Note: the PDK is modified. The flow below ran on IHP SG13G2 with a modified .lib file, in which the cells' delays, pin capacitances and power were randomly rescaled. The results are therefore not those of the original IHP SG13G2. The other PDK files (.lef, .gds, wire RC) are unchanged.

**config.mk**
```make
export PLATFORM = ihp-sg13g2
export DESIGN_NAME = traffic_light_param_ctrl
export DESIGN_NICKNAME = d
export VERILOG_FILES = /design/src/rtl/traffic_light_param_ctrl.sv
export SDC_FILE = /design/constraint.sdc
export NUM_CORES = 1
export LEC_CHECK = 0
export ABC_AREA = 1
export BUFFER_PORTS_ARGS = -buffer_cell sg13g2_buf_2
export CORE_MARGIN = 17
export CORE_UTILIZATION = 30
export DETAILED_ROUTE_END_ITERATION = 6
export GPL_TIMING_DRIVEN = 0
export LIB_FILES = /design/modified/sg13g2_stdcell_typ_1p20V_25C.lib
export PLACE_DENSITY_LB_ADDON = 0.15
export SKIP_LAST_GASP = 1
export SYNTH_ARGS = -nofsm -noshare
export SYNTH_HDL_FRONTEND = slang
export SYNTH_SLANG_ARGS = --single-unit
```
**constraint.sdc**
```tcl
create_clock -name CLK -period 1.6 [get_ports CLK]
set_input_delay 0.32 -clock CLK [delete_from_list [all_inputs] [get_ports CLK]]
set_output_delay 0.32 -clock CLK [all_outputs]
set_load 0.1 [all_outputs]
```
**src/rtl/traffic_light_param_ctrl.sv**
```systemverilog
// Two-phase intersection controller with pedestrian early exit and a flashing-yellow maintenance mode.
// All lamps come from registers loaded with the decode of the next state, so no input reaches an output combinationally.
module traffic_light_param_ctrl #(
  parameter int T_GREEN     = 8,
  parameter int T_MIN_GREEN = 4,
  parameter int T_YELLOW    = 3,
  parameter int T_ALLRED    = 2,
  parameter int FLASH_HALF  = 2,
  parameter int CNT_W       = 8
) (
  input  logic CLK,
  input  logic RST,
  input  logic PED_NS,
  input  logic PED_EW,
  input  logic FLASH,
  output logic RNS,
  output logic YNS,
  output logic GNS,
  output logic REW,
  output logic YEW,
  output logic GEW,
  output logic WALK_NS,
  output logic WALK_EW
);

  typedef enum logic [2:0] {
    ar_ns = 3'd0,
    ns_g  = 3'd1,
    ns_y  = 3'd2,
    ar_ew = 3'd3,
    ew_g  = 3'd4,
    ew_y  = 3'd5,
    fl    = 3'd6
  } state_t;

  localparam logic [CNT_W-1:0] GREEN_LAST  = CNT_W'(T_GREEN - 1);
  localparam logic [CNT_W-1:0] MIN_LAST    = CNT_W'(T_MIN_GREEN - 1);
  localparam logic [CNT_W-1:0] YELLOW_LAST = CNT_W'(T_YELLOW - 1);
  localparam logic [CNT_W-1:0] ALLRED_LAST = CNT_W'(T_ALLRED - 1);
  localparam logic [CNT_W-1:0] HALF_LAST   = CNT_W'(FLASH_HALF - 1);
  localparam logic [CNT_W-1:0] TIMER_MAX   = {CNT_W{1'b1}};

  state_t           state_r, state_nxt_s;
  logic [CNT_W-1:0] timer_r, timer_nxt_s;
  logic [CNT_W-1:0] fcnt_r, fcnt_nxt_s;
  logic             phase_r, phase_nxt_s;
  logic             pend_ns_r, pend_ns_nxt_s, pend_ew_r, pend_ew_nxt_s;
  logic             walk_ns_r, walk_ns_nxt_s, walk_ew_r, walk_ew_nxt_s;
  logic             enter_nsg_s, enter_ewg_s, enter_fl_s;
  logic             rns_r, yns_r, gns_r, rew_r, yew_r, gew_r;
  logic             rns_s, yns_s, gns_s, rew_s, yew_s, gew_s;

  // Next-state selection: timed sequence, early exit on cross request, flash diversion.
  always_comb begin
    state_nxt_s = state_r;
    case (state_r)
      ar_ns: if (timer_r == ALLRED_LAST) state_nxt_s = FLASH ? fl : ns_g;
             else state_nxt_s = ar_ns;
      ns_g:  if (timer_r == GREEN_LAST || FLASH || (pend_ew_r && timer_r >= MIN_LAST)) state_nxt_s = ns_y;
             else state_nxt_s = ns_g;
      ns_y:  if (timer_r == YELLOW_LAST) state_nxt_s = ar_ew;
             else state_nxt_s = ns_y;
      ar_ew: if (timer_r == ALLRED_LAST) state_nxt_s = FLASH ? fl : ew_g;
             else state_nxt_s = ar_ew;
      ew_g:  if (timer_r == GREEN_LAST || FLASH || (pend_ns_r && timer_r >= MIN_LAST)) state_nxt_s = ew_y;
             else state_nxt_s = ew_g;
      ew_y:  if (timer_r == YELLOW_LAST) state_nxt_s = ar_ns;
             else state_nxt_s = ew_y;
      fl:    if (!FLASH) state_nxt_s = ar_ns;
             else state_nxt_s = fl;
      default: state_nxt_s = ar_ns;
    endcase
  end

  // Timers, flash phase, pending requests and walk grants for the next cycle.
  always_comb begin
    enter_nsg_s = (state_nxt_s == ns_g) && (state_r != ns_g);
    enter_ewg_s = (state_nxt_s == ew_g) && (state_r != ew_g);
    enter_fl_s  = (state_nxt_s == fl) && (state_r != fl);

    if (state_nxt_s != state_r) timer_nxt_s = {CNT_W{1'b0}};
    else if (timer_r == TIMER_MAX) timer_nxt_s = timer_r;
    else timer_nxt_s = timer_r + {{(CNT_W-1){1'b0}}, 1'b1};

    if (state_r == fl && !enter_fl_s) begin
      if (fcnt_r == HALF_LAST) begin
        fcnt_nxt_s  = {CNT_W{1'b0}};
        phase_nxt_s = ~phase_r;
      end else begin
        fcnt_nxt_s  = fcnt_r + {{(CNT_W-1){1'b0}}, 1'b1};
        phase_nxt_s = phase_r;
      end
    end else begin
      fcnt_nxt_s  = {CNT_W{1'b0}};
      phase_nxt_s = 1'b1;
    end

    // A request arriving on the entry edge is dropped from pending but still granted a walk.
    pend_ns_nxt_s = enter_nsg_s ? 1'b0 : (pend_ns_r | PED_NS);
    pend_ew_nxt_s = enter_ewg_s ? 1'b0 : (pend_ew_r | PED_EW);

    if (state_nxt_s != ns_g) walk_ns_nxt_s = 1'b0;
    else if (enter_nsg_s) walk_ns_nxt_s = pend_ns_r | PED_NS;
    else walk_ns_nxt_s = walk_ns_r;

    if (state_nxt_s != ew_g) walk_ew_nxt_s = 1'b0;
    else if (enter_ewg_s) walk_ew_nxt_s = pend_ew_r | PED_EW;
    else walk_ew_nxt_s = walk_ew_r;
  end

  // Lamp decode of the state being entered.
  always_comb begin
    rns_s = 1'b0; yns_s = 1'b0; gns_s = 1'b0;
    rew_s = 1'b0; yew_s = 1'b0; gew_s = 1'b0;
    case (state_nxt_s)
      ar_ns, ar_ew: begin rns_s = 1'b1; rew_s = 1'b1; end
      ns_g:         begin gns_s = 1'b1; rew_s = 1'b1; end
      ns_y:         begin yns_s = 1'b1; rew_s = 1'b1; end
      ew_g:         begin gew_s = 1'b1; rns_s = 1'b1; end
      ew_y:         begin yew_s = 1'b1; rns_s = 1'b1; end
      fl:           begin yns_s = phase_nxt_s; yew_s = phase_nxt_s; end
      default:      begin rns_s = 1'b1; rew_s = 1'b1; end
    endcase
  end

  // State, flags and output registers with synchronous reset.
  always_ff @(posedge CLK) begin
    if (RST) begin
      state_r   <= ar_ns;
      timer_r   <= {CNT_W{1'b0}};
      fcnt_r    <= {CNT_W{1'b0}};
      phase_r   <= 1'b1;
      pend_ns_r <= 1'b0;
      pend_ew_r <= 1'b0;
      walk_ns_r <= 1'b0;
      walk_ew_r <= 1'b0;
      rns_r <= 1'b1; yns_r <= 1'b0; gns_r <= 1'b0;
      rew_r <= 1'b1; yew_r <= 1'b0; gew_r <= 1'b0;
    end else begin
      state_r   <= state_nxt_s;
      timer_r   <= timer_nxt_s;
      fcnt_r    <= fcnt_nxt_s;
      phase_r   <= phase_nxt_s;
      pend_ns_r <= pend_ns_nxt_s;
      pend_ew_r <= pend_ew_nxt_s;
      walk_ns_r <= walk_ns_nxt_s;
      walk_ew_r <= walk_ew_nxt_s;
      rns_r <= rns_s; yns_r <= yns_s; gns_r <= gns_s;
      rew_r <= rew_s; yew_r <= yew_s; gew_r <= gew_s;
    end
  end

  assign RNS     = rns_r;
  assign YNS     = yns_r;
  assign GNS     = gns_r;
  assign REW     = rew_r;
  assign YEW     = yew_r;
  assign GEW     = gew_r;
  assign WALK_NS = walk_ns_r;
  assign WALK_EW = walk_ew_r;

endmodule

```
**ihp-sg13g2_excerpts/config.mk**
```make
# Excerpt of ihp-sg13g2/config.mk
# The design's config.mk overrides what is set with ?=.
export DONT_USE_CELLS += \
sg13g2_lgcp_1 \
sg13g2_sighold \
sg13g2_slgcp_1 \
sg13g2_dfrbp_2
export CORE_MARGIN ?= 17.5
export PLACE_DENSITY ?= 0.65
export MIN_ROUTING_LAYER    ?= Metal2
export MAX_ROUTING_LAYER    ?= Metal5
```
**ihp-sg13g2_excerpts/tech.lef**
```lef
# Excerpt of ihp-sg13g2/lef/sg13g2_tech.lef
LAYER Metal1
  TYPE ROUTING ;
  DIRECTION HORIZONTAL ;
  PITCH 0.42 ;
  WIDTH 0.16 ;
END Metal1
LAYER Metal2
  TYPE ROUTING ;
  DIRECTION VERTICAL ;
  PITCH 0.48 ;
  WIDTH 0.20 ;
END Metal2
LAYER Metal3
  TYPE ROUTING ;
  DIRECTION HORIZONTAL ;
  PITCH 0.42 ;
  WIDTH 0.20 ;
END Metal3
LAYER Metal4
  TYPE ROUTING ;
  DIRECTION VERTICAL ;
  PITCH 0.48 ;
  WIDTH 0.20 ;
END Metal4
LAYER Metal5
  TYPE ROUTING ;
  DIRECTION HORIZONTAL ;
  PITCH 0.42 ;
  WIDTH 0.20 ;
END Metal5
# Excerpt of ihp-sg13g2/lef/sg13g2_stdcell.lef
SITE CoreSite
  CLASS CORE ;
  SIZE 0.48 BY 3.78 ;
END CoreSite
```
**ihp-sg13g2_excerpts/setRC.tcl**
```tcl
# Excerpt of ihp-sg13g2/setRC.tcl
# Resistance in kohm and capacitance in pF, per um of wire. Final timing uses extracted values instead.
set_layer_rc -layer Metal2 -resistance 2.53519E-03 -capacitance 1.69121E-04
set_layer_rc -layer Metal3 -resistance 1.54329E-03 -capacitance 1.82832E-04
set_layer_rc -layer Metal4 -resistance 6.31424E-04 -capacitance 1.66454E-04
set_layer_rc -layer Metal5 -resistance 6.84051E-04 -capacitance 8.57431E-05
set_wire_rc -signal -resistance 2.07259E-03 -capacitance 1.73072E-04
set_wire_rc -clock -resistance 2.48603E-03 -capacitance 1.44812E-04
```
**ihp-sg13g2_excerpts/modified/cells.lib**
```liberty
/* modified .lib: these are not the original PDK's values */
/* Excerpt of the modified library that the flow read. Cells: for some kinds of gate, the type with
   the most instances after synthesis of the first run. It also covers part of the worst setup path
   after synthesis of the first run. Delay tables are given for some arcs of that path, cut to the
   rows and columns near its slews and loads. The other tables are samples, cut to their first index
   points. Other cells, attributes and tables are omitted. */
/* /design/modified/sg13g2_stdcell_typ_1p20V_25C.lib (modified) */
library (sg13g2_stdcell_typ_1p20V_25C) {
  delay_model : table_lookup;
  capacitive_load_unit (1,pf);
  leakage_power_unit : "1pW";
  time_unit : "1ns";
  voltage_unit : "1V";
  input_threshold_pct_fall : 50;
  input_threshold_pct_rise : 50;
  nom_voltage : 1.2;
  output_threshold_pct_fall : 50;
  output_threshold_pct_rise : 50;
  slew_lower_threshold_pct_fall : 20;
  slew_lower_threshold_pct_rise : 20;
  slew_upper_threshold_pct_fall : 80;
  slew_upper_threshold_pct_rise : 80;
  power_lut_template (POWER_7x7ds1) {
    variable_1 : input_transition_time;
    variable_2 : total_output_net_capacitance;
  }
  lu_table_template (TIMING_DELAY_7x7ds1) {
    variable_1 : input_net_transition;
    variable_2 : total_output_net_capacitance;
  }
  power_lut_template (passive_POWER_7x1ds1) {
    variable_1 : input_transition_time;
  }
  cell (sg13g2_a21oi_1) {
    area : 9.072;
    cell_leakage_power : 145.386;
    pin (Y) {
      direction : "output";
      function : "!((A1*A2)+B1)";
    }
    pin (A1) {
      direction : "input";
      capacitance : 0.00210974;
    }
    pin (A2) {
      direction : "input";
      capacitance : 0.00213464;
    }
    pin (B1) {
      direction : "input";
      capacitance : 0.0020148;
    }
  }
  cell (sg13g2_a21oi_2) {
    area : 14.5152;
    pin (Y) {
      direction : "output";
      function : "!((A1*A2)+B1)";
      timing () {
        related_pin : "A2";
        timing_sense : negative_unate;
        timing_type : combinational;
        cell_rise (TIMING_DELAY_7x7ds1) {
          index_1 ("0.0186, 0.0966");
          index_2 ("0.001, 0.0468, 0.078");
          values ( \
            "0.044366, 0.161579, 0.240166", \
            "0.0683373, 0.190405, 0.269102" \
          );
        }
      }
    }
    pin (A1) {
      direction : "input";
      capacitance : 0.00406913;
    }
    pin (A2) {
      direction : "input";
      capacitance : 0.0042562;
    }
    pin (B1) {
      direction : "input";
      capacitance : 0.00394808;
    }
  }
  cell (sg13g2_and2_1) {
    area : 9.072;
    cell_leakage_power : 198.158;
    pin (X) {
      direction : "output";
      function : "(A*B)";
      timing () {
        related_pin : "A";
        timing_sense : positive_unate;
        timing_type : combinational;
        cell_rise (TIMING_DELAY_7x7ds1) {
          index_1 ("0.0186, 0.0966, 0.174");
          index_2 ("0.001, 0.0234");
          values ( \
            "0.053038, 0.108066", \
            "0.0787898, 0.134596", \
            "0.0956888, 0.152156" \
          );
        }
      }
    }
    pin (A) {
      direction : "input";
      capacitance : 0.00185607;
    }
    pin (B) {
      direction : "input";
      capacitance : 0.00185137;
    }
  }
  cell (sg13g2_dfrbpq_1) {
    area : 48.9888;
    cell_leakage_power : 949.56;
    pin (Q) {
      direction : "output";
      function : "IQ";
      timing () {
        related_pin : "CLK";
        timing_sense : non_unate;
        timing_type : rising_edge;
        cell_rise (TIMING_DELAY_7x7ds1) {
          index_1 ("0.0186, 0.0966, 0.174");
          index_2 ("0.001, 0.0234, 0.039");
          values ( \
            "0.128176, 0.181676, 0.217195", \
            "0.158984, 0.212956, 0.24857", \
            "0.180033, 0.233905, 0.26951" \
          );
        }
      }
    }
    pin (CLK) {
      direction : "input";
      capacitance : 0.0025758;
      internal_power () {
        rise_power (passive_POWER_7x1ds1) {
          index_1 ("0.0186, 0.0966");
          values ( \
            "0.00839557, 0.00810198" \
          );
        }
      }
    }
    pin (D) {
      direction : "input";
      capacitance : 0.00132025;
    }
    pin (RESET_B) {
      direction : "input";
      capacitance : 0.00473059;
    }
    ff (IQ,IQN) {
      clear : "RESET_B'";
      clocked_on : "CLK";
      next_state : "D";
    }
  }
  cell (sg13g2_inv_1) {
    area : 5.4432;
    cell_leakage_power : 88.8345;
    pin (Y) {
      direction : "output";
      function : "!(A)";
      timing () {
        related_pin : "A";
        timing_sense : negative_unate;
        timing_type : combinational;
        cell_rise (TIMING_DELAY_7x7ds1) {
          index_1 ("0.0186, 0.0966");
          index_2 ("0.001, 0.0234, 0.039");
          values ( \
            "0.0148066, 0.0611258, 0.0922586", \
            "0.02868, 0.0917129, 0.124086" \
          );
        }
      }
      internal_power () {
        related_pin : "A";
        rise_power (POWER_7x7ds1) {
          index_1 ("0.0186, 0.0966");
          index_2 ("0.001, 0.0234");
          values ( \
            "0.00116914, 0.00150345", \
            "0.0011688, 0.00131735" \
          );
        }
      }
    }
    pin (A) {
      direction : "input";
      capacitance : 0.00235131;
    }
  }
  cell (sg13g2_mux2_1) {
    area : 18.144;
    cell_leakage_power : 322.704;
    pin (X) {
      direction : "output";
      function : "(!S*A0)+(S*A1)";
      timing () {
        related_pin : "A0";
        timing_sense : positive_unate;
        timing_type : combinational;
        cell_rise (TIMING_DELAY_7x7ds1) {
          index_1 ("0.0186, 0.0966, 0.174");
          index_2 ("0.001, 0.0234");
          values ( \
            "0.0987584, 0.187037", \
            "0.143152, 0.231846", \
            "0.173361, 0.263172" \
          );
        }
      }
    }
    pin (A0) {
      direction : "input";
      capacitance : 0.00225225;
    }
    pin (A1) {
      direction : "input";
      capacitance : 0.00233653;
    }
    pin (S) {
      direction : "input";
      capacitance : 0.00409075;
    }
  }
  cell (sg13g2_nand2_1) {
    area : 7.2576;
    cell_leakage_power : 143.805;
    pin (Y) {
      direction : "output";
      function : "!(A*B)";
      internal_power () {
        related_pin : "B";
        rise_power (POWER_7x7ds1) {
          index_1 ("0.0186, 0.0966, 0.174");
          index_2 ("0.001, 0.0234");
          values ( \
            "0.00109335, 0.00117604", \
            "0.00100784, 0.00109974", \
            "0.00107305, 0.00106518" \
          );
        }
      }
    }
    pin (A) {
      direction : "input";
      capacitance : 0.00291479;
    }
    pin (B) {
      direction : "input";
      capacitance : 0.0030079;
    }
  }
  cell (sg13g2_nand2_2) {
    area : 10.8864;
    pin (Y) {
      direction : "output";
      function : "!(A*B)";
      timing () {
        related_pin : "B";
        timing_sense : negative_unate;
        timing_type : combinational;
        cell_fall (TIMING_DELAY_7x7ds1) {
          index_1 ("0.0186, 0.0966");
          index_2 ("0.001, 0.0468");
          values ( \
            "0.0285088, 0.113207", \
            "0.0487522, 0.14463" \
          );
        }
      }
    }
    pin (A) {
      direction : "input";
      capacitance : 0.00564754;
    }
    pin (B) {
      direction : "input";
      capacitance : 0.00577026;
    }
  }
  cell (sg13g2_nand3_1) {
    area : 9.072;
    pin (Y) {
      direction : "output";
      function : "!(A*B*C)";
      timing () {
        related_pin : "B";
        timing_sense : negative_unate;
        timing_type : combinational;
        cell_fall (TIMING_DELAY_7x7ds1) {
          index_1 ("0.0966, 0.174");
          index_2 ("0.001, 0.0234, 0.039");
          values ( \
            "0.0674058, 0.189605, 0.269055", \
            "0.0819714, 0.216419, 0.297256" \
          );
        }
      }
    }
    pin (A) {
      direction : "input";
      capacitance : 0.00290857;
    }
    pin (B) {
      direction : "input";
      capacitance : 0.00303958;
    }
    pin (C) {
      direction : "input";
      capacitance : 0.00300896;
    }
  }
  cell (sg13g2_nor2_1) {
    area : 7.2576;
    cell_leakage_power : 108.63;
    pin (Y) {
      direction : "output";
      function : "!(A+B)";
      timing () {
        related_pin : "A";
        timing_sense : negative_unate;
        timing_type : combinational;
        cell_rise (TIMING_DELAY_7x7ds1) {
          index_1 ("0.0186, 0.0966");
          index_2 ("0.001, 0.0234");
          values ( \
            "0.0524349, 0.216146", \
            "0.0820133, 0.25505" \
          );
        }
      }
    }
    pin (A) {
      direction : "input";
      capacitance : 0.00310149;
    }
    pin (B) {
      direction : "input";
      capacitance : 0.00297744;
    }
  }
  cell (sg13g2_o21ai_1) {
    area : 9.072;
    cell_leakage_power : 210.222;
    pin (Y) {
      direction : "output";
      function : "!((A1+A2)*B1)";
      timing () {
        related_pin : "A1";
        timing_sense : negative_unate;
        timing_type : combinational;
        cell_rise (TIMING_DELAY_7x7ds1) {
          index_1 ("0.0186, 0.0966, 0.174");
          index_2 ("0.001, 0.0234, 0.039");
          values ( \
            "0.078873, 0.26388, 0.390561", \
            "0.112511, 0.302118, 0.429133", \
            "0.134383, 0.334843, 0.462323" \
          );
        }
      }
    }
    pin (A1) {
      direction : "input";
      capacitance : 0.00289953;
    }
    pin (A2) {
      direction : "input";
      capacitance : 0.00287292;
    }
    pin (B1) {
      direction : "input";
      capacitance : 0.00276028;
    }
  }
  cell (sg13g2_or2_1) {
    area : 9.072;
    cell_leakage_power : 171.194;
    pin (X) {
      direction : "output";
      function : "(A+B)";
      timing () {
        related_pin : "A";
        timing_sense : positive_unate;
        timing_type : combinational;
        cell_rise (TIMING_DELAY_7x7ds1) {
          index_1 ("0.0186, 0.0966, 0.174");
          index_2 ("0.001, 0.0234, 0.039");
          values ( \
            "0.0670764, 0.145586, 0.197271", \
            "0.111301, 0.190433, 0.242182", \
            "0.139821, 0.219988, 0.271688" \
          );
        }
      }
    }
    pin (A) {
      direction : "input";
      capacitance : 0.001975;
    }
    pin (B) {
      direction : "input";
      capacitance : 0.0018377;
    }
  }
  cell (sg13g2_tiehi) {
    area : 7.2576;
    cell_leakage_power : 101.616;
    pin (L_HI) {
      direction : "output";
      function : "1";
    }
  }
  cell (sg13g2_xnor2_1) {
    area : 14.5152;
    cell_leakage_power : 319.418;
    pin (Y) {
      direction : "output";
      function : "!(A^B)";
      timing () {
        related_pin : "A";
        timing_sense : non_unate;
        timing_type : combinational;
        cell_rise (TIMING_DELAY_7x7ds1) {
          index_1 ("0.0186, 0.0966, 0.174");
          index_2 ("0.001, 0.0234");
          values ( \
            "0.0571159, 0.195736", \
            "0.0860347, 0.229512", \
            "0.104, 0.258685" \
          );
        }
      }
    }
    pin (A) {
      direction : "input";
      capacitance : 0.00399147;
    }
    pin (B) {
      direction : "input";
      capacitance : 0.0036127;
    }
  }
}
```
(results with the modified .lib)
== Yosys cells after proc, flatten, opt, wreduce, memory -nomap -nowiden ==
Index checks and enable logic that the tools add are counted.

* Bitwise gates (word level): 4
* Order comparisons: 1
* Add/sub/neg operators: 2
* Eq/ne operators: 22
* Multiplexer cells: 18
* Reductions and logical operators: 19

{| class="wikitable"
|+ Operators with widths
! operator !! number
|-
| 3-bit case mux with 7 select lines || 1
|-
| 3-bit equality test, second input constant || 6
|-
| 8-bit by 1-bit adder with 8-bit output, second input constant || 2
|-
| 8-bit by 1-bit equality test with 1-bit output, second input constant || 2
|-
| 3-bit two-way mux || 5
|-
| 2-bit OR reduction || 5
|-
| 3-bit by 2-bit equality test with 1-bit output, second input constant || 3
|-
| 3-bit != test, second input constant || 3
|-
| 3-bit OR reduction || 3
|-
| 8-bit by 2-bit equality test with 1-bit output, second input constant || 1
|-
| 8-bit by 3-bit equality test with 1-bit output, second input constant || 1
|-
| 8-bit equality test, second input constant || 1
|-
| 8-bit by 2-bit >= comparator with 1-bit output, second input constant || 1
|-
| 1-bit two-way mux || 8
|-
| 3-bit by 1-bit equality test with 1-bit output, second input constant || 2
|-
| 1-bit logical AND || 6
|-
| 3-bit by 1-bit != test with 1-bit output, second input constant || 2
|-
| 2-bit two-way mux || 2
|-
| 1-bit case mux with 2 select lines || 2
|-
| 3-bit zero test || 1
|-
| 1-bit logical OR || 3
|-
| 3-bit != test || 1
|-
| 1-bit NOT || 2
|-
| 1-bit bitwise OR || 2
|-
| 1-bit zero test || 1
|}

* Output and inout port bits: 8
* Input port bits: 5
* Word-level logic and storage cells: 80
* Bits in registers: 30

== Depth between registers and ports, before layout ==
Gate-level depths: netlist of the first run.

* Depth in word-level cells: 11
* Gate-level depth with buffers: 16
* Mapped depth without buffers: 16

== Worst setup path after synthesis of the first run ==
Ideal clock, no wire load.

* Kind: input -> register
* Start: input port FLASH
* End: register timer_r[0]
* Buffers on the path: 0
* Path slack: 0.733 ns
* Stages: 7
* Setup time: 0.093 ns
* Data arrival time: 0.774 ns
* Cells stage by stage: a21oi_1 > nand2_2 > a21oi_2 > nand3_1 > a21oi_2 > nand3_1 > inv_1

* Word-level cells in the longest chain between the ends: 6
* Elaborated cells on any way between the ends: 13
* Those cells by class: eq/ne: 1; mux: 8; reduce/logical: 4

{| class="wikitable"
|+ RTL lines
! item !! RTL line !! RTL
|-
| from (decl) || 15 || <nowiki>input logic FLASH,</nowiki>
|-
| 1-bit logical OR || 59, 65 ||
|-
| 1-bit logical OR, on equally long branches || 65, 59 ||
|-
| 1-bit two-way mux or 2-bit two-way mux (tied branches) || 65, 59 ||
|-
| 3-bit case mux with 7 select lines * || 56 || <nowiki>case (state_r)</nowiki>
|-
| 3-bit != test * || 81 || <nowiki>if (state_nxt_s != state_r) timer_nxt_s = {CNT_W{1'b0}};</nowiki>
|-
| 2-bit OR reduction (no line) * || -- ||
|-
| to (signal assigned) || 130 || <nowiki>timer_r <= {CNT_W{1'b0}};</nowiki>
|-
| to (signal assigned) || 141 || <nowiki>timer_r <= timer_nxt_s;</nowiki>
|-
| to (decl) || 44 || <nowiki>logic [CNT_W-1:0] timer_r, timer_nxt_s;</nowiki>
|}

Every way passes the cells marked *; elsewhere a longest branch is shown, timed or not.
A chain may end at the register's enable or synchronous reset.

== Worst setup path in the final report of the first run ==
* Start: register timer_r[4]
* End: register timer_r[7]

* Word-level cells in the longest chain between the ends: 7
* Elaborated cells on any way between the ends: 20
* Those cells by class: add/sub: 1; order compare: 1; eq/ne: 5; mux: 7; reduce/logical: 6

{| class="wikitable"
|+ RTL lines
! item !! RTL line !! RTL
|-
| 8-bit by 2-bit >= comparator with 1-bit output or 8-bit by 3-bit equality test with 1-bit output (tied branches) || 59, 65 ||
|-
| 1-bit logical AND (tied with other cells) || 65 || <nowiki>ew_g: if (timer_r == GREEN_LAST || FLASH || (pend_ns_r && timer_r >= MIN_LAST)) state_nxt_s = ew_y;</nowiki>
|-
| 1-bit logical OR, on equally long branches || 65, 59 ||
|-
| 1-bit two-way mux or 2-bit two-way mux (tied branches) || 65, 59 ||
|-
| 3-bit case mux with 7 select lines || 56 ||
|-
| 3-bit != test || 81 ||
|-
| 2-bit OR reduction (no line) || -- ||
|}

Several ways; a longest one is shown, not always the timed one.

== Use of the excerpt's cells after synthesis of the first run ==
{| class="wikitable"
|+ Instances and area
! cell !! number !! area of all instances (µm²)
|-
| inv_1 || 56 || 304.8
|-
| nand2_1 || 43 || 312.1
|-
| nand3_1 || 33 || 299.4
|-
| dfrbpq_1 || 30 || 1469.7
|-
| nand2_2 || 11 || 119.8
|-
| a21oi_1 || 9 || 81.6
|-
| a21oi_2 || 5 || 72.6
|-
| nor2_1 || 4 || 29.0
|-
| or2_1 || 3 || 27.2
|-
| xnor2_1 || 2 || 29.0
|-
| and2_1 || 2 || 18.1
|-
| o21ai_1 || 2 || 18.1
|-
| mux2_1 || 1 || 18.1
|-
| tiehi || 1 || 7.3
|-
| types not in the excerpt (8) || 29 || 286.7
|-
| all cells || 231 || 3093.6
|}

== Worst setup path after synthesis of the first run, arc by arc ==
Ideal clock, no wire load.

* Kind: input -> register
* Arrival at the input port: 0.3200 ns

{| class="wikitable"
|+ Arcs
! cell !! timing arc !! edges !! input transition (ns) !! output load (pF) !! arc delay (ns)
|-
| a21oi_1 || A2 -> Y || fall -> rise || 0.0000 || 0.0060 || 0.0673
|-
| nand2_2 || B -> Y || rise -> fall || 0.0663 || 0.0038 || 0.0466
|-
| a21oi_2 || B1 -> Y || fall -> rise || 0.0248 || 0.0090 || 0.0578
|-
| nand3_1 || A -> Y || rise -> fall || 0.0557 || 0.0042 || 0.0648
|-
| a21oi_2 || A2 -> Y || fall -> rise || 0.0554 || 0.0252 || 0.1188
|-
| nand3_1 || B -> Y || rise -> fall || 0.1134 || 0.0023 || 0.0778
|-
| inv_1 || A -> Y || fall -> rise || 0.0470 || 0.0013 || 0.0206
|}

* Data arrival time: 0.7737 ns
* Required time: 1.5067 ns
* Path slack: 0.7330 ns

(results with the modified .lib)
==> results of run 1 <==
## power by group through the flow
stage / clock network [uW] / logic [uW] / registers (uW)
after floorplan: 0 / 290 / 1050
after global placement: 0 / 568 / 918
after detailed placement: 0 / 563 / 920
after CTS: 427 / 567 / 914
after global routing: 460 / 635 / 924
final: 411 / 559 / 914
## kinds of logic (layout without fill, tap and decap cells)
group	after synthesis	in the layout	synth area share, %
multiplexers	1	1	0.5865
AO/OA/AOI/OAI	16	16	5.572
AND/OR/NAND/NOR	110	110	30.85
other	1	30	0.2346
buffers and inverters	70	93	13.84
XOR/XNOR	3	3	1.408
flip-flops	30	30	47.51
## how the worst max path moves through the flow
| stage | end | depth (start not counted) |
|---|---|---|
| after floorplan | timer_r[0] | 7 |
| after global placement | timer_r[2] | 8 |
| after detailed placement | timer_r[7] | 8 |
| after CTS | timer_r[7] | 13 |
| after global routing | timer_r[7] | 14 |
| final | timer_r[7] | 13 |
## cell type report
cell class,count,share of cell area (%)
clock buffer,11,4.177
inverter,70,12.02
sequential,30,41.26
multi-input combinational,130,33.37
tie,30,6.113
timing repair buffer,12,3.057
## metrics by stage
stage	utilization, %	hold slack [ps]	total power, uW	setup WS (ps)
after detailed placement	34.45	218.1	1483	518.2
after CTS	35.95	227.3	1908	559.0
final	35.95	226.0	1884	565.0
after global routing	35.95	242.8	2018	423.8
after global placement	34.45	220.6	1486	521.2
after floorplan	-	217.2	1342	733.0
## synth_stat cells (all sizes together), types with 2 or more instances
cell type,instances,area share [%]
nand4,6,2.1
nor2,6,1.6
o21ai,2,0.59
nand3,33,9.7
a21oi,14,5.0
nand2b,4,1.2
and2,2,0.59
xnor2,2,0.94
dfrbpq,30,48
inv,70,14
nand2,54,14
or2,3,0.88
## metal layers
layer   share of wire (%)  routed length [um]  up-vias  GRT usage (%)
Metal1                  -                   -      790              -
Metal5                  0                   0        -              0
Metal3                 43                1968       24          6.433
Metal4                1.7                  77        0              0
Metal2                 56                2571      567          9.895
## critical path: stages (launching register included)
cell and delay (ps):
dfrbpq_1 160, inv_4 20, nand2_2 40, inv_2 20, nand2_2 40, inv_4 30, nand3_1 90, nand2_2 50
nand2_2 40, a21oi_2 80, nand3_1 80, a21oi_2 170, nand3_1 100, inv_1 30
==> key figures, run 1 <==
Status
  • Status: complete, no violations

Setup path
  • Reg-to-reg startpoint: timer_r[4]
  • Crit Path Class: register to register
  • CP Launch Type: register
  • Reg2Reg Depth: 13
  • FF-to-FF End: timer_r[7]
  • Critical path origin: timer_r[4]
  • Data arrival, critical path: ~1200 ps
  • Critical Path Fanout Max: 8
  • Crit. End Element: register
  • Data required time of the worst path: 1710 ps
  • R2r setup slk: between 500 and 600 ps

Floorplan
  • Core Footprint: 9907 um^2
  • DIE AREA: ~18,000 um^2
  • Die width: around 140 um
  • Die height: 135.5 um
  • IO Pins: 13
  • Initial core utilization: between 30% and 40%
  • # Taps: 0
  • Rows: 26

Detailed routing
  • # DRC: 0
  • Iter 0 DRT Violations: between 60 and 70
  • Via density: roughly 4.9
  • Routed Antenna Nets: 0
  • DRT Pass-1 Iters: 4
  • Via count: approximately 1,400
  • DRT Wirelength: roughly 4600 um
  • Post-DR wirelength/cell: about 16 um

Finish
  • Register area: 1470 um^2
  • Filler Cell Count: roughly 680
  • Final Non-Filler Cells: 283
  • Most frequent cells in the layout: 56 x inv_1, 43 x nand2_1, 33 x nand3_1
  • Area taken by multi-input logic gates: about 1200 um^2
  • Area grow syn2layout: 15.13%
  • Most common cell after layout, fill and taps aside: inv_1
  • Share of layout cells above drive strength 1: around 20%
  • NumNets Final: ~290
  • Post-route cell area: ~3600 um^2
  • Diodes inserted: 0
  • Biggest regs: fcnt_r (8), timer_r (8), state_r (3)

Pwr
  • PwrDens: between 500 and 600 nW/um^2
  • Comb pwr share: 29.7%
  • Clk network pwr share: between 20% and 30%
  • Sw power: 663.9 uW
  • Power Internal: 1220 uW
  • Flop pwr share: 48.5%
  • Switching part of the total: roughly a third
  • IR drop worst, VDD: 5143 uV
  • Static Leakage: approximately 0.7 uW

Flow run
  • Max-cap violation count: 0

CTS
  • Skew-Pair Late Insertion Delay: roughly 210 ps
  • CTS Buf Count: 9
  • Clock transition at path regs: 30 ps
  • Post-CTS sizing: 0
  • Post-CTS setup buffers: 0
  • CTS root buf: buf_4
  • CTS tree: built
  • Hold buffers post-CTS: 0
  • Clock sink count: 30
  • H-Tree Depth: 3
  • Worst-case clock buffer depth: 2

GRT
  • Vias in the first global route: 1,445
  • Congestion Overflow GR: 0
  • Initial antenna violation count: 0
  • All-layer global routing usage: between 3 and 4%
  • First-pass GRT wire length: roughly 7900 um
  • Largest net degree at the start of global routing: 9

Yosys
  • Register area share after synthesis: roughly 48%
  • Synthesis-stage register bit count: 30
  • Avg Cell Area, Syn: between 10 and 15 um^2
  • Top FF cell, synth: dfrbpq_1
  • Yosys warns: 1
  • Netlist Area Pre-Place: ~3100 um^2
  • Cells after synthesis: ~230
  • Synth unique cells: 22

Min path
  • Hold Crit Depth: 2
  • Hold EP: WALK_EW
  • Hold Crit Class: register to register
  • Hold Path Origin: WALK_EW

STA
  • Endpoints failing hold: 0
  • Final worst path period need: just over 1000 ps
  • Final setup vio count: 0
  • Max-fanout violation count: 0
  • Fin crit share: about two thirds
  • Fin. max-slew vios: 0
  • Worst slew pin tran: between 200 and 250 ps
  • Setup_tns: 0 ps
  • RSZ-0062 raised after global routing: no
  • Peak Freq: around 0.97 GHz
  • Max-slew headroom: approximately 90%
  • Setup Skew: about 4.9 ps

Place
  • Post-Place Cells: between 200 and 300
  • Post-DP Area: 3413 um^2
  • Port Buffers: 12
  • Final GP Congestion: approximately 0.45
  • Hpwl dp: 3546 um
Note: power is estimated with default switching activity, not from simulation.
==> inputs of run 2 (changes only) <==
ABC_AREA = 0   (was 1)
clock period = 1 ns   (was 1.6 ns; I/O delays follow)
(results with the modified .lib)
==> run 2 against run 1 <==
- the flow now finishes with violations (setup timing)
- sequential power up 67%
- count of clock-buffer cells in the layout up 5
- setup slack worse by 910 ps
- via count up 32%
- wire length up 52%
- critical path type unchanged
- combinational power rose to 3.9 times the previous value
- clock power up 78%
- largest cell class is now multi-input gates
- register-to-register slack worse by 910 ps
- area after synthesis up 10%
- critical endpoint is now RNS
- sequential share of layout area down 8.9 points
==> key figures, run 2 <==
Status
  • Status: finished, violations left
  • Failing checks: setup timing

Min path
  • Hold EP: state_r[0]
  • Hold Crit Depth: 2
  • Hold Path Origin: RST
  • Hold Crit Class: input pin to register

Detailed routing
  • Routed Antenna Nets: 0
  • Post-DR wirelength/cell: 21.07 um
  • Iter 0 DRT Violations: 118
  • DRT Pass-1 Iters: 4
  • Via density: about 5.5
  • Via count: between 1,500 and 2,000
  • DRT Wirelength: between 7000 and 8000 um
  • # DRC: 0

GRT
  • Metal3 Use GR: under 10%
  • Metal4 Track Usage GR: less than 1%
  • Initial antenna violation count: 0
  • Largest net degree at the start of global routing: 9
  • GRT Max-Usage Layer: Metal2
  • Congestion Overflow GR: 0
  • All-layer global routing usage: 4.956%
  • Vias in the first global route: ~1,800
  • First-pass GRT wire length: ~11,000 um
  • Metal2 usage: between 10% and 20%

Finish
  • Most frequent cells in the layout: 48 x buf_1, 30 x tiehi, 24 x dfrbpq_1
  • Post-route cell area: around 4600 um^2
  • Final Non-Filler Cells: between 300 and 400
  • Area taken by multi-input logic gates: approximately 1800 um^2
  • Biggest regs: fcnt_r (8), timer_r (8), state_r (3)
  • Diodes inserted: 0
  • Register area: roughly 1500 um^2
  • Most common cell after layout, fill and taps aside: buf_1
  • Filler Cell Count: ~690
  • Share of layout cells above drive strength 1: 23.95%
  • Area grow syn2layout: 34.47%
  • NumNets Final: roughly 330

Setup path
  • Crit Path Class: register to register
  • Reg2Reg Depth: 8
  • Reg-to-reg startpoint: timer_r[6]
  • CP Launch Type: register
  • FF-to-FF End: RNS
  • Crit. End Element: register
  • R2r setup slk: -350 ps
  • Max stage delay on crit path: around 230 ps
  • Cell depth of the worst setup path: 8
  • Slowest-stage cell, CP: or4_1
  • Critical Path Fanout Max: 3
  • Data required time of the worst path: between 1000 and 1500 ps
  • Crit path buf inv count: 2
  • Worst-path cell chain: buf_8, buf_16, or4_1, nor4_2, a22oi_1, a221oi_1, nand3_1, mux2_1
  • Data arrival, critical path: roughly 1500 ps
  • Top delay family on crit path: simple AND/OR/NAND/NOR gates

STA
  • Endpoints failing hold: 0
  • Setup Skew: ~8.7 ps
  • Fin crit share: 134.7%
  • Worst slew pin tran: about 200 ps
  • Max-slew headroom: 91.90%
  • Peak Freq: 0.7423 GHz
  • RSZ-0062 raised after global routing: yes
  • Fin. max-slew vios: 0
  • Final setup vio count: 20
  • Fin Hold WS: about 160 ps
  • Max-fanout violation count: 0
  • Final worst path period need: ~1300 ps
  • Worst Slack Setup Final: -347.2 ps

Yosys
  • Top cells by count, synth: 30 x dfrbpq_1, 25 x nor2_1, 14 x inv_1
  • Synth area leaders: dfrbpq_1 43%, nor2_1 5.3%, nor4_1 3.2%
  • Post-synth top area cell: dfrbpq_1
  • Register area share after synthesis: roughly 43%
  • Top FF cell, synth: dfrbpq_1
  • Synth top area share: between 40% and 50%
  • Synth unique cells: 33
  • Synthesis-stage register bit count: 30
  • Yosys warns: 1
  • Netlist Area Pre-Place: 3406 um^2
  • Cells after synthesis: roughly 220
  • Top-count cell post-synth: dfrbpq_1
  • Avg Cell Area, Syn: around 15 um^2

CTS
  • Clock sink count: 30
  • Clock transition at path regs: roughly 40 ps
  • H-Tree Depth: 3
  • Skew-Pair Late Insertion Delay: about 200 ps
  • CTS tree: built
  • CTS Buf Count: 9
  • Worst-case clock buffer depth: 2
  • Hold buffers post-CTS: 0
  • CTS root buf: buf_4

Floorplan
  • # Taps: 0
  • DIE AREA: ~20,000 um^2
  • Rows: 27
  • Die height: 140.5 um
  • Core Footprint: around 11,000 um^2
  • IO Pins: 13
  • Die width: approximately 140 um
  • Initial core utilization: a little under a third

Pwr
  • Tot Pwr: roughly 4400 uW
  • PwrDens: roughly 1000 nW/um^2
  • Static Leakage: roughly 0.73 uW
  • IR drop worst, VDD: about 8000 uV

Place
  • Post-Place Cells: around 270
  • Post-DP Area: ~3800 um^2
  • Hpwl dp: between 4000 and 5000 um
  • Dpl ws: -492.2 ps
  • Final GP Congestion: 0.4570
  • Port Buffers: 11

Flow run
  • Max-cap violation count: 0
[run 2: changes by cell type after synthesis, sizes merged, moves of 11 or more]
cell,previous run,this run
buf,0,14
nand2,54,14
nor4,0,11
nand3,33,11
nor2,6,25
inv,70,14
[run 2: cell type report]
cell class / instances / area share [%]
tie: 30 / 4.754
multi-input combinational: 164 / 38.99
clock buffer: 16 / 4.041
inverter: 14 / 1.664
buffer: 12 / 4.160
sequential: 30 / 32.33
timing repair buffer: 68 / 14.06
[run 2: worst max path at each step]
stage | startpoint | to | slack (ps)
2_1_floorplan | timer_r[3] | timer_r[1] | -240
3_3_place_gp | timer_r[3] | RNS | -490
3_5_place_dp | timer_r[6] | RNS | -490
4_1_cts | timer_r[6] | WALK_NS | -360
5_1_grt | timer_r[6] | WALK_NS | -460
6_report | timer_r[6] | RNS | -350
[run 2: cell families (layout without fill, tap and decap cells)]
kind of cell           count (synthesis)  after routing  share of synthesized area [%]
AO/OA/AOI/OAI                         38             38                          11.98
buffers and inverters                 28            110                          7.566
flip-flops                            30             30                          43.16
AND/OR/NAND/NOR                      114            114                          31.54
multiplexers                           4              4                          2.131
XOR/XNOR                               8              8                          3.410
other                                  1             30                         0.2131
[run 2: worst register-to-register path, stage delays in order, from the launching register on]
cell	delay (ps)
dfrbpq_2	160
buf_8	70
buf_16	60
or4_1	230
nor4_2	130
a22oi_1	70
a221oi_1	200
nand3_1	160
mux2_1	180
[run 2: metrics by stage]
| stage | setup TNS [ps] | util, % |
|---|---|---|
| 6_report | -5715 | 42.30 |
| 5_1_grt | -7437 | 42.30 |
| 4_1_cts | -5276 | 40.42 |
| 3_5_place_dp | -7195 | 34.99 |
| 3_3_place_gp | -6688 | 34.39 |
| 2_1_floorplan | -2321 | - |
[run 2: report_power, final]
group | internal, uW | switching, uW
clock | 427 | 303
sequential | 1450 | 82.4
combinational | 916 | 1270
[run 2: what timing repair did]
item,4_1_cts,5_1_grt
endpoints found under the setup margin,29,30
resized for setup,30,17
pin swaps,30,14
setup buffers,36,16
[run 2: layer usage]
layer | wire, um | vias to the layer above | part of all wire (%)
Metal5 | 0 | - | 0
Metal4 | 236 | 0 | 3.4
Metal3 | 3019 | 45 | 43
Metal2 | 3782 | 786 | 54
Metal1 | - | 990 | -
==> inputs of run 3 (changes only) <==
CAP_MARGIN = 20   (was default)
CORE_MARGIN = default   (was 17)
(results with the modified .lib)
==> run 3 against run 2 <==
- the flow still finishes with violations (setup timing)
- register-to-register slack got worse by 20 ps
- hold slack got worse by 6.1 ps
- cell area fell by 2.0%
- fmax fell by 1.2%
- via count fell by 1.6%
- wire length fell by 2.3%
- sequential share of layout area rose by 0.67 points
- die area rose by 1.4%
- largest cell class unchanged
- largest power group unchanged
==> key figures, run 3 (synthesis results as in run 2) <==
Setup path
  • Reg2Reg Depth: 10
  • Worst-path cell chain: or4_1, buf_4, o21ai_1, buf_1, a22oi_1, nand3b_1, buf_4, buf_1, nand3_1, o21ai_1
  • Slowest-stage cell, CP: or4_1
  • R2r setup slk: -360 ps
  • FF-to-FF End: timer_r[2]
  • Max stage delay on crit path: 250 ps
  • Crit Path Class: register to register
  • Crit. End Element: register
  • Data required time of the worst path: about 1100 ps
  • Data arrival, critical path: around 1500 ps
  • Reg-to-reg startpoint: timer_r[3]
  • CP Launch Type: register
  • Critical Path Fanout Max: 7

Finish
  • Diodes inserted: 0
  • Most frequent cells in the layout: 37 x buf_1, 30 x tiehi, 25 x buf_2
  • Share of layout cells above drive strength 1: between 20% and 30%
  • Area grow syn2layout: 31.75%
  • Util after Layout: between 40% and 50%
  • Post-route cell area: 4487 um^2
  • Final Non-Filler Cells: 325
  • Most common cell after layout, fill and taps aside: buf_1
  • Filler Cell Count: between 700 and 800
  • Biggest regs: fcnt_r (8), timer_r (8), state_r (3)
  • NumNets Final: roughly 330

Detailed routing
  • Via density: approximately 5.5
  • Iter 0 DRT Violations: 75
  • Post-DR wirelength/cell: 21.16 um
  • DRT Wirelength: 6878 um
  • # DRC: 0
  • Routed Antenna Nets: 0
  • Via count: roughly 1,800
  • DRT Pass-1 Iters: 4

STA
  • Setup Skew: a little under 9 ps
  • Peak Freq: approximately 0.73 GHz
  • Fin crit share: 136.4%
  • RSZ-0062 raised after global routing: yes
  • Max-fanout violation count: 0
  • Worst Slack Setup Final: -364.2 ps
  • Worst slew pin tran: ~200 ps
  • Max-slew headroom: between 90% and 100%
  • Endpoints failing hold: 0
  • Fin. max-slew vios: 0
  • Final worst path period need: roughly 1400 ps
  • Final setup vio count: 20

Place
  • Final GP Congestion: ~0.46
  • Post-DP Area: between 3000 and 4000 um^2
  • Port Buffers: 11
  • Hpwl dp: about 4800 um
  • Dpl ws: -484.5 ps
  • Post-Place Cells: ~270

CTS
  • Worst-case clock buffer depth: 2
  • H-Tree Depth: 3
  • CTS tree: built
  • CTS Buf Count: 9
  • Clock sink count: 30
  • CTS root buf: buf_4
  • Hold buffers post-CTS: 0
  • Clock transition at path regs: about 40 ps
  • Skew-Pair Late Insertion Delay: ~210 ps

GRT
  • GRT Max-Usage Layer: Metal2
  • Vias in the first global route: around 1,800
  • Metal2 usage: between 10 and 15%
  • Congestion Overflow GR: 0
  • Metal3 Use GR: around 8%
  • First-pass GRT wire length: between 10,000 and 15,000 um
  • Largest net degree at the start of global routing: 9
  • Initial antenna violation count: 0
  • All-layer global routing usage: between 5 and 6%
  • Metal4 Track Usage GR: 0%

Min path
  • Hold Crit Class: input pin to register
  • Hold EP: state_r[0]
  • Hold Crit Depth: 2
  • Hold Path Origin: RST

Pwr
  • Static Leakage: 0.7304 uW
  • IR drop worst, VDD: about 8000 uV
  • PwrDens: around 970 nW/um^2
  • Tot Pwr: 4364 uW

Status
  • Status: finished, violations left
  • Failing checks: setup timing

Floorplan
  • Die height: roughly 140 um
  • Core Footprint: 10,830 um^2
  • Rows: 27
  • DIE AREA: between 20,000 and 25,000 um^2
  • Die width: about 140 um
  • # Taps: 0
  • IO Pins: 13
  • Initial core utilization: a little under a third

Flow run
  • Max-cap violation count: 0
-- run 3: cell types whose count changed in the layout (fill, tap and decap cells not counted), sizes merged --
cell,delta
buf,-9
-- run 3: layout make-up --
| class | count | area [um^2] | area share (%) |
|---|---|---|---|
| Tie cell | 30 | 217.7 | 4.852 |
| Timing Repair Buffer | 60 | 584.2 | 13.02 |
| Multi-Input combinational cell | 164 | 1767 | 39.39 |
| Clock buffer | 16 | 185.1 | 4.125 |
| Inverter | 14 | 78.02 | 1.739 |
| Buffer | 11 | 174.2 | 3.882 |
| Sequential cell | 30 | 1481 | 33.00 |
-- run 3: worst max-delay path: cells and delay by family, from the launching register on --
family	cells	cell delay [ps]
buf+inv	4	370
simple gates	3	390
compound gates	3	340
flops	1	160
-- run 3: how the worst max path moves through the flow --
stage               startpoint          to  cells after the start
floorplan           timer_r[3]  timer_r[1]                      8
global placement    timer_r[3]         RNS                      6
detailed placement  timer_r[3]         RNS                      6
CTS                 timer_r[6]         GNS                     10
global route        timer_r[3]         RNS                      8
finish              timer_r[3]  timer_r[2]                     10
-- run 3: per-layer routing --
layer	routed length [um]	vias to the layer above
Metal1	-	975
Metal2	3749	798
Metal3	3023	18
Metal4	105	0
Metal5	0	-
-- run 3: power by group --
| part | total, uW | internal (uW) | switching (uW) |
|---|---|---|---|
| logic | 2090 | 866 | 1230 |
| clock network | 740 | 427 | 312 |
| registers | 1530 | 1450 | 84.2 |
-- run 3: what timing repair did --
action / 4_1_cts / 5_1_grt
setup endpoints to repair: 29 / 29
hold endpoints to repair: 0 / 0
pin swaps: 23 / 8
cloned: 0 / 0
setup buffers: 33 / 7
resized for setup: 31 / 17
-- run 3: through the flow --
stage          hold WS (ps)  TNS (ps)
4_1_cts               143.8     -5334
2_1_floorplan         241.0     -2321
3_5_place_dp          272.8     -7077
5_1_grt               141.4     -7445
3_3_place_gp          276.2     -6952
6_report              150.7     -5797
